<file path="src/rtl/rename_fl_pkg.sv">
// rename_fl_pkg: shared types and sizes for the rename stage
package rename_fl_pkg;
    localparam int ARFSIZE = 32;
    localparam int PRFSIZE = 64;
    localparam int AW = $clog2(ARFSIZE);
    localparam int PW = $clog2(PRFSIZE);
    localparam bit ZERO_REG = 1'b1;
    localparam int ID_BITS = 8;

    typedef logic [AW-1:0] areg_id_t;
    typedef logic [PW-1:0] preg_id_t;
    typedef logic [PW:0] fl_ptr_t;

    localparam fl_ptr_t FL_FULL = fl_ptr_t'(PRFSIZE);

    typedef struct packed {
        areg_id_t rs1;
        areg_id_t rs2;
        areg_id_t rd;
        logic     rs1_valid;
        logic     rs2_valid;
        logic     rd_valid;
    } si_t;

    typedef struct packed {
        si_t                si;
        logic [ID_BITS-1:0] id;
        logic               fault;
        logic               valid;
        preg_id_t           prs1;
        preg_id_t           prs2;
        logic               prs1_renammed;
        logic               prs2_renammed;
        preg_id_t           prd;
        preg_id_t           prd_old;
        logic               prd_old_valid;
    } di_t;

    typedef struct packed {
        areg_id_t rd;
        preg_id_t prd;
        preg_id_t prd_old;
        logic     prd_old_valid;
        logic     needprf2arf;
    } rob_entry_t;

    typedef struct packed {
        logic     valid;
        preg_id_t preg;
    } rmt_entry_t;

    // areg 0 is hardwired and never takes part in renaming
    function automatic logic is_zero(areg_id_t a);
        return ZERO_REG && (a == '0);
    endfunction
endpackage

</file>
<file path="src/rtl/rename_fl_free_list.sv">
// rename_fl_free_list: circular free list of pregs with speculative and committed heads
module rename_fl_free_list
    import rename_fl_pkg::*;
(
    input  logic     clk,
    input  logic     rstn,
    input  logic     pop_i,
    input  logic     push_i,
    input  preg_id_t push_preg_i,
    input  logic     commit_i,
    input  preg_id_t commit_preg_i,
    input  logic     restore_i,
    output preg_id_t head_preg_o,
    output fl_ptr_t  count_o
);
    preg_id_t fl_q [PRFSIZE];
    fl_ptr_t  head_q, head_d, tail_q, tail_d, chead_q, chead_d;

    assign head_preg_o = fl_q[head_q[PW-1:0]];
    assign count_o     = tail_q - head_q;

    // Pointer next state; a restore rewinds head to the committed head including this cycle's retire
    always_comb begin
        chead_d = chead_q + fl_ptr_t'(commit_i);
        tail_d  = tail_q + fl_ptr_t'(push_i);
        head_d  = restore_i ? chead_d : head_q + fl_ptr_t'(pop_i);
    end

    // List storage and pointers; freed pregs land at the tail
    always_ff @(posedge clk or negedge rstn) begin
        if (!rstn) begin
            for (int i = 0; i < PRFSIZE; i++) fl_q[i] <= preg_id_t'(i);
            head_q  <= '0;
            chead_q <= '0;
            tail_q  <= FL_FULL;
        end else begin
            if (push_i) fl_q[tail_q[PW-1:0]] <= push_preg_i;
            head_q  <= head_d;
            chead_q <= chead_d;
            tail_q  <= tail_d;
        end
    end

    // Invariants: never more than PRFSIZE free, retirement consumes the list in allocation order
    always_ff @(posedge clk) begin
        if (rstn) begin
            assert (count_o <= FL_FULL);
            if (commit_i) assert (fl_q[chead_q[PW-1:0]] == commit_preg_i);
        end
    end
endmodule

</file>
<file path="src/rtl/rename_fl.sv">
// rename_fl: rename stage with speculative/committed maps and a recycling free list
module rename_fl
    import rename_fl_pkg::*;
(
    input  logic       clk,
    input  logic       rstn,
    input  logic       flush_i,
    input  di_t        di_i,
    input  logic       di_i_valid,
    output logic       di_i_ready,
    output di_t        di_o,
    output logic       di_o_valid,
    input  logic       di_o_ready,
    input  rob_entry_t retire_entry_i,
    input  logic       retire_entry_i_valid,
    output fl_ptr_t    free_count_o
);
    rmt_entry_t srmt_q [ARFSIZE];
    rmt_entry_t srmt_d [ARFSIZE];
    rmt_entry_t crmt_q [ARFSIZE];
    rmt_entry_t crmt_d [ARFSIZE];
    di_t        di_o_q, di_o_d;
    logic       di_o_valid_q;
    logic       need_alloc, stall, fire, alloc, commit, push;
    preg_id_t   head_preg;
    fl_ptr_t    count;

    rename_fl_free_list u_fl (
        .clk          (clk),
        .rstn         (rstn),
        .pop_i        (alloc),
        .push_i       (push),
        .push_preg_i  (retire_entry_i.prd_old),
        .commit_i     (commit),
        .commit_preg_i(retire_entry_i.prd),
        .restore_i    (flush_i),
        .head_preg_o  (head_preg),
        .count_o      (count)
    );

    assign di_o         = di_o_q;
    assign di_o_valid   = di_o_valid_q;
    assign free_count_o = count;

    // Handshake: stall only when this instr needs a preg and none is free right now
    always_comb begin
        need_alloc = di_i.si.rd_valid && !is_zero(di_i.si.rd);
        stall      = di_i_valid && need_alloc && (count == '0);
        di_i_ready = !flush_i && (!di_o_valid_q || di_o_ready) && !stall;
        fire       = di_i_valid && di_i_ready;
        alloc      = fire && need_alloc;
        commit     = retire_entry_i_valid && retire_entry_i.needprf2arf;
        push       = commit && retire_entry_i.prd_old_valid;
    end

    // Rename from the pre-update speculative map, so rs==rd sees the previous mapping
    always_comb begin
        di_o_d               = di_i;
        di_o_d.prs1          = srmt_q[di_i.si.rs1].preg;
        di_o_d.prs2          = srmt_q[di_i.si.rs2].preg;
        di_o_d.prs1_renammed = srmt_q[di_i.si.rs1].valid && di_i.si.rs1_valid && !is_zero(di_i.si.rs1);
        di_o_d.prs2_renammed = srmt_q[di_i.si.rs2].valid && di_i.si.rs2_valid && !is_zero(di_i.si.rs2);
        di_o_d.prd           = need_alloc ? head_preg : '0;
        di_o_d.prd_old       = need_alloc ? srmt_q[di_i.si.rd].preg : '0;
        di_o_d.prd_old_valid = need_alloc && srmt_q[di_i.si.rd].valid;
    end

    // Map next state: retire updates the committed map; flush copies it (with this retire) into the speculative one
    always_comb begin
        crmt_d = crmt_q;
        if (commit) crmt_d[retire_entry_i.rd] = '{valid: 1'b1, preg: retire_entry_i.prd};
        srmt_d = srmt_q;
        if (flush_i) srmt_d = crmt_d;
        else if (alloc) srmt_d[di_i.si.rd] = '{valid: 1'b1, preg: head_preg};
    end

    // Maps and the output register; flush squashes the instruction held at the output
    always_ff @(posedge clk or negedge rstn) begin
        if (!rstn) begin
            for (int i = 0; i < ARFSIZE; i++) begin
                srmt_q[i] <= '0;
                crmt_q[i] <= '0;
            end
            di_o_q       <= '0;
            di_o_valid_q <= 1'b0;
        end else begin
            srmt_q       <= srmt_d;
            crmt_q       <= crmt_d;
            if (fire) di_o_q <= di_o_d;
            di_o_valid_q <= !flush_i && (fire || (di_o_valid_q && !di_o_ready));
        end
    end
endmodule

</file>
<file path="config.mk">
export PLATFORM = asap7
export DESIGN_NAME = rename_fl
export DESIGN_NICKNAME = d
export VERILOG_FILES = /design/src/rtl/rename_fl_pkg.sv /design/src/rtl/rename_fl_free_list.sv /design/src/rtl/rename_fl.sv
export SDC_FILE = /design/constraint.sdc
export NUM_CORES = 2
export LEC_CHECK = 0
export BUFFER_PORTS_ARGS = -buffer_cell BUFx4_ASAP7_75t_R
export CAP_MARGIN = 30
export CORE_UTILIZATION = 45
export CORNER = TC
export CTS_BUF_LIST = BUFx8_ASAP7_75t_R
export DETAILED_ROUTE_END_ITERATION = 8
export SLEW_MARGIN = 20
export SYNTH_ARGS = -nofsm -noshare
export SYNTH_HDL_FRONTEND = slang
export SYNTH_SLANG_ARGS = --single-unit
</file>
<file path="constraint.sdc">
# times in ps, capacitances in fF
create_clock -name clk -period 720 [get_ports clk]
set_clock_uncertainty 15 [all_clocks]
set_input_delay 216 -clock clk [delete_from_list [all_inputs] [get_ports clk]]
set_output_delay 216 -clock clk [all_outputs]
set_load 2 [all_outputs]
</file>
==> results.ini <==
[outcome]
outcome = complete, but fails checks
failed_checks = setup timing

[setup_path]
cp_max_fo = 101
critPathLaunchType = flip-flop
worstPathRequired_ps = 489
endpoint_kind = primary output
critPathArrivalTime_ps = 498
path_class = reg2out

[clock_tree]
root_buffer = BUFx8
cts.reportedPaths.clkPinSlew_ps = 15
clk_path_buf_depth = 3
clock-sinks = 909
worstSkewPairLatency_ps = 108
cts.hold.buffers_added = 0
htree_num_levels = 3
cts_made_buffers = 110
cts_tree = built

[timing]
tns_ps = -9.01
slew_headroom = 0.0357
final_max_slew_viol_count = 0
rsz0062_at_grt = yes
worstMarginPinSlew_ps = 309
finalHoldViolations = 0
timing.fmax_ghz = 1.37
fin_hold_ws_ps = 38.5
period_share = 1.01
setup_ws_ps = -9.01
setup_viol = 1
period_minus_slack_ps = 729

[placement]
hpwl_mm = 13.5
dp.cells = 6328
gp_congestion = 0.613
io_buffer_count = 116
post-place-ws_ps = 28.5

[cells_and_area]
num-fill-cells = 8692
area_delta_synth_final_pct = 9.19
diodes = 0
final_nets = 6158
layout-drive-gt1-share = 0.263
instances_no_fill = 6544

[global_route]
grt_pass1_wl_mm = 30.1
globalRouteOverflowTotal = 0
globalRouteTotalUtil = 0.132
grt_max_degree = 132
grt_pass1_vias = 46300

[routing]
avgRoutedWirePerCell_um = 3.22
drcViolationCount = 0
first_pass_iters = 6
via_per_inst = 8.50
drtAntennaViolNets = 0
vias = 55600
drtIter0Drc = 2017
wl_m3_mm = 10.6
wl_m4_mm = 2.18
m2_length_mm = 7.61
totalWireLength_mm = 21.0

[synthesis]
syn_inst = 5302
synth-seq-cells = 909
synth.top_cell.area_share = 0.457
yosysTopAreaCell = DFFASRHQNx1
ys_seq_area_frac = 0.457
synth.most_common_cell = DFFASRHQNx1
async_flop_share = 1.00
yosys.cell_types.count = 43
yosys-top-cells-area = DFFASRHQNx1 46%, NAND2x1 7.9%, AO21x1 6.6%
avgSynthCellArea_um2 = 0.142
ys_warn_count = 1
synthFlopType = DFFASRHQNx1
synth_common_cells = 909 x DFFASRHQNx1, 683 x NAND2x1, 568 x AO21x1
syn_area_um2 = 755

[power]
netSwitchingFraction = 0.358
p_total_mw = 5.10
p_clk_frac = 0.241
intPower_mw = 3.27
combPwrFrac = 0.374
seqPwrFrac = 0.385
ir_worst_vdd_mv = 4.11
cellPowerDensity_mw_per_mm2 = 6190
p_sw_mw = 1.82
p_leak_nw = 588

[floorplan]
initial_core_util = 0.453
coreArea_mm2 = 0.00167
num_io_pins = 144
core.rowCount = 151
die_height_um = 43.0
design.die.area_mm2 = 0.00185
die_x_um = 43.0

[job]
drv_cap = 0

[worst_hold_path]
min_path_type = reg2reg

[worst max-delay path: stages (launching register included)]
cell	delay, ps
DFFASRHQNx1	80
BUFx3	31
BUFx10	34
XOR2x2	58
OR5x1	53
AO211x2	36
AND2x4	27
BUFx6f	19
[final cells by class]
cell class | instances | area [um2] | share of cell area
multi-input cells | 3583 | 359 | 0.436
repair buffers | 222 | 26.2 | 0.0318
inverters | 341 | 15.1 | 0.0183
clock inverters | 64 | 4.07 | 0.00494
clock buffers | 138 | 24.1 | 0.0293
flip-flops and latches | 909 | 345 | 0.418
well taps | 378 | 11.0 | 0.0134
tie cells | 909 | 39.8 | 0.0482
[flip-flops by register name (all words and copies together) (netlist names)]
signal and count:
u_fl.fl_q 384, crmt_q 224, srmt_q 224, di_o 55, u_fl.chead_q 7, u_fl.head_q 7
u_fl.tail_q 7, di_o_valid 1
[power groups by stage]
stage	clock network, mW	logic (mW)	registers [mW]
CTS	1.24	1.88	1.96
global route	1.29	1.98	1.98
floorplan	0	1.51	1.95
finish	1.23	1.90	1.96
detailed placement	0	1.87	1.99
global placement	0	1.86	1.99
[placed cells by master (no fill, tap or decap), types with 8 or more instances in the layout]
cell type,instances
AND2x2,349
AND3x1,121
AND4x1,50
AO211x2,27
AO21x1,568
AO221x1,206
AO22x1,36
AO32x1,15
AO33x2,8
AOI211x1,20
AOI21x1,37
BUFx3,62
BUFx4,112
BUFx6f,34
BUFx8,138
DFFASRHQNx1,909
INVx1,375
INVx2,19
NAND2x1,683
NOR2x1,385
OA211x2,367
OA21x2,382
OAI21x1,41
OAI22x1,21
OR2x2,58
OR3x1,93
OR4x1,49
OR5x1,12
TIEHIx1,909
XNOR2x2,9
XOR2x2,8
[worst paths after layout]
kind | from | endpoint | slack [ps] | cells past startpoint
setup / recovery | u_fl.head_q[0] | di_i_ready | -9 | 7
hold / removal | crmt_q[223] | crmt_q[223] | 38 | 1
setup reg to reg | u_fl.head_q[0] | srmt_q[26] | 75 | 12
hold reg to reg | crmt_q[223] | crmt_q[223] | 38 | 1
max in group asynchronous | rstn | srmt_q[101] | 329 | 4
min in group asynchronous | rstn | crmt_q[131] | 101 | 1
[kinds of logic after synthesis]
family	synth area share
AO/OA/AOI/OAI	0.258
XOR/XNOR	0.00384
adder cells (fa/ha/maj)	0.00124
buffers and inverters	0.0676
flip-flops	0.457
other	0.0000579
AND/OR/NAND/NOR	0.213
[routing by layer]
layer | vias to the layer above | global-route usage | share of wire
M7 | - | 0 | 0.00014
M6 | 2 | 0 | 0.00019
M5 | 6 | 0.0291 | 0.033
M4 | 412 | 0.0287 | 0.10
M3 | 3894 | 0.276 | 0.50
M2 | 32300 | 0.314 | 0.36
M1 | 19000 | - | -
[repair_timing]
| action | CTS | global route |
|---|---|---|
| gates resized for setup | 5 | 0 |
| setup buffers | 2 | 5 |
| pin swaps | 3 | 4 |
| setup endpoints to repair | 1 | 1 |
[per-stage QoR]
stage | instance area [um2] | util
floorplan | 795 | -
global placement | 792 | 0.475
detailed placement | 792 | 0.475
CTS | 821 | 0.492
global route | 824 | 0.495
finish | 824 | 0.495
(Power assumes the default switching activity.)
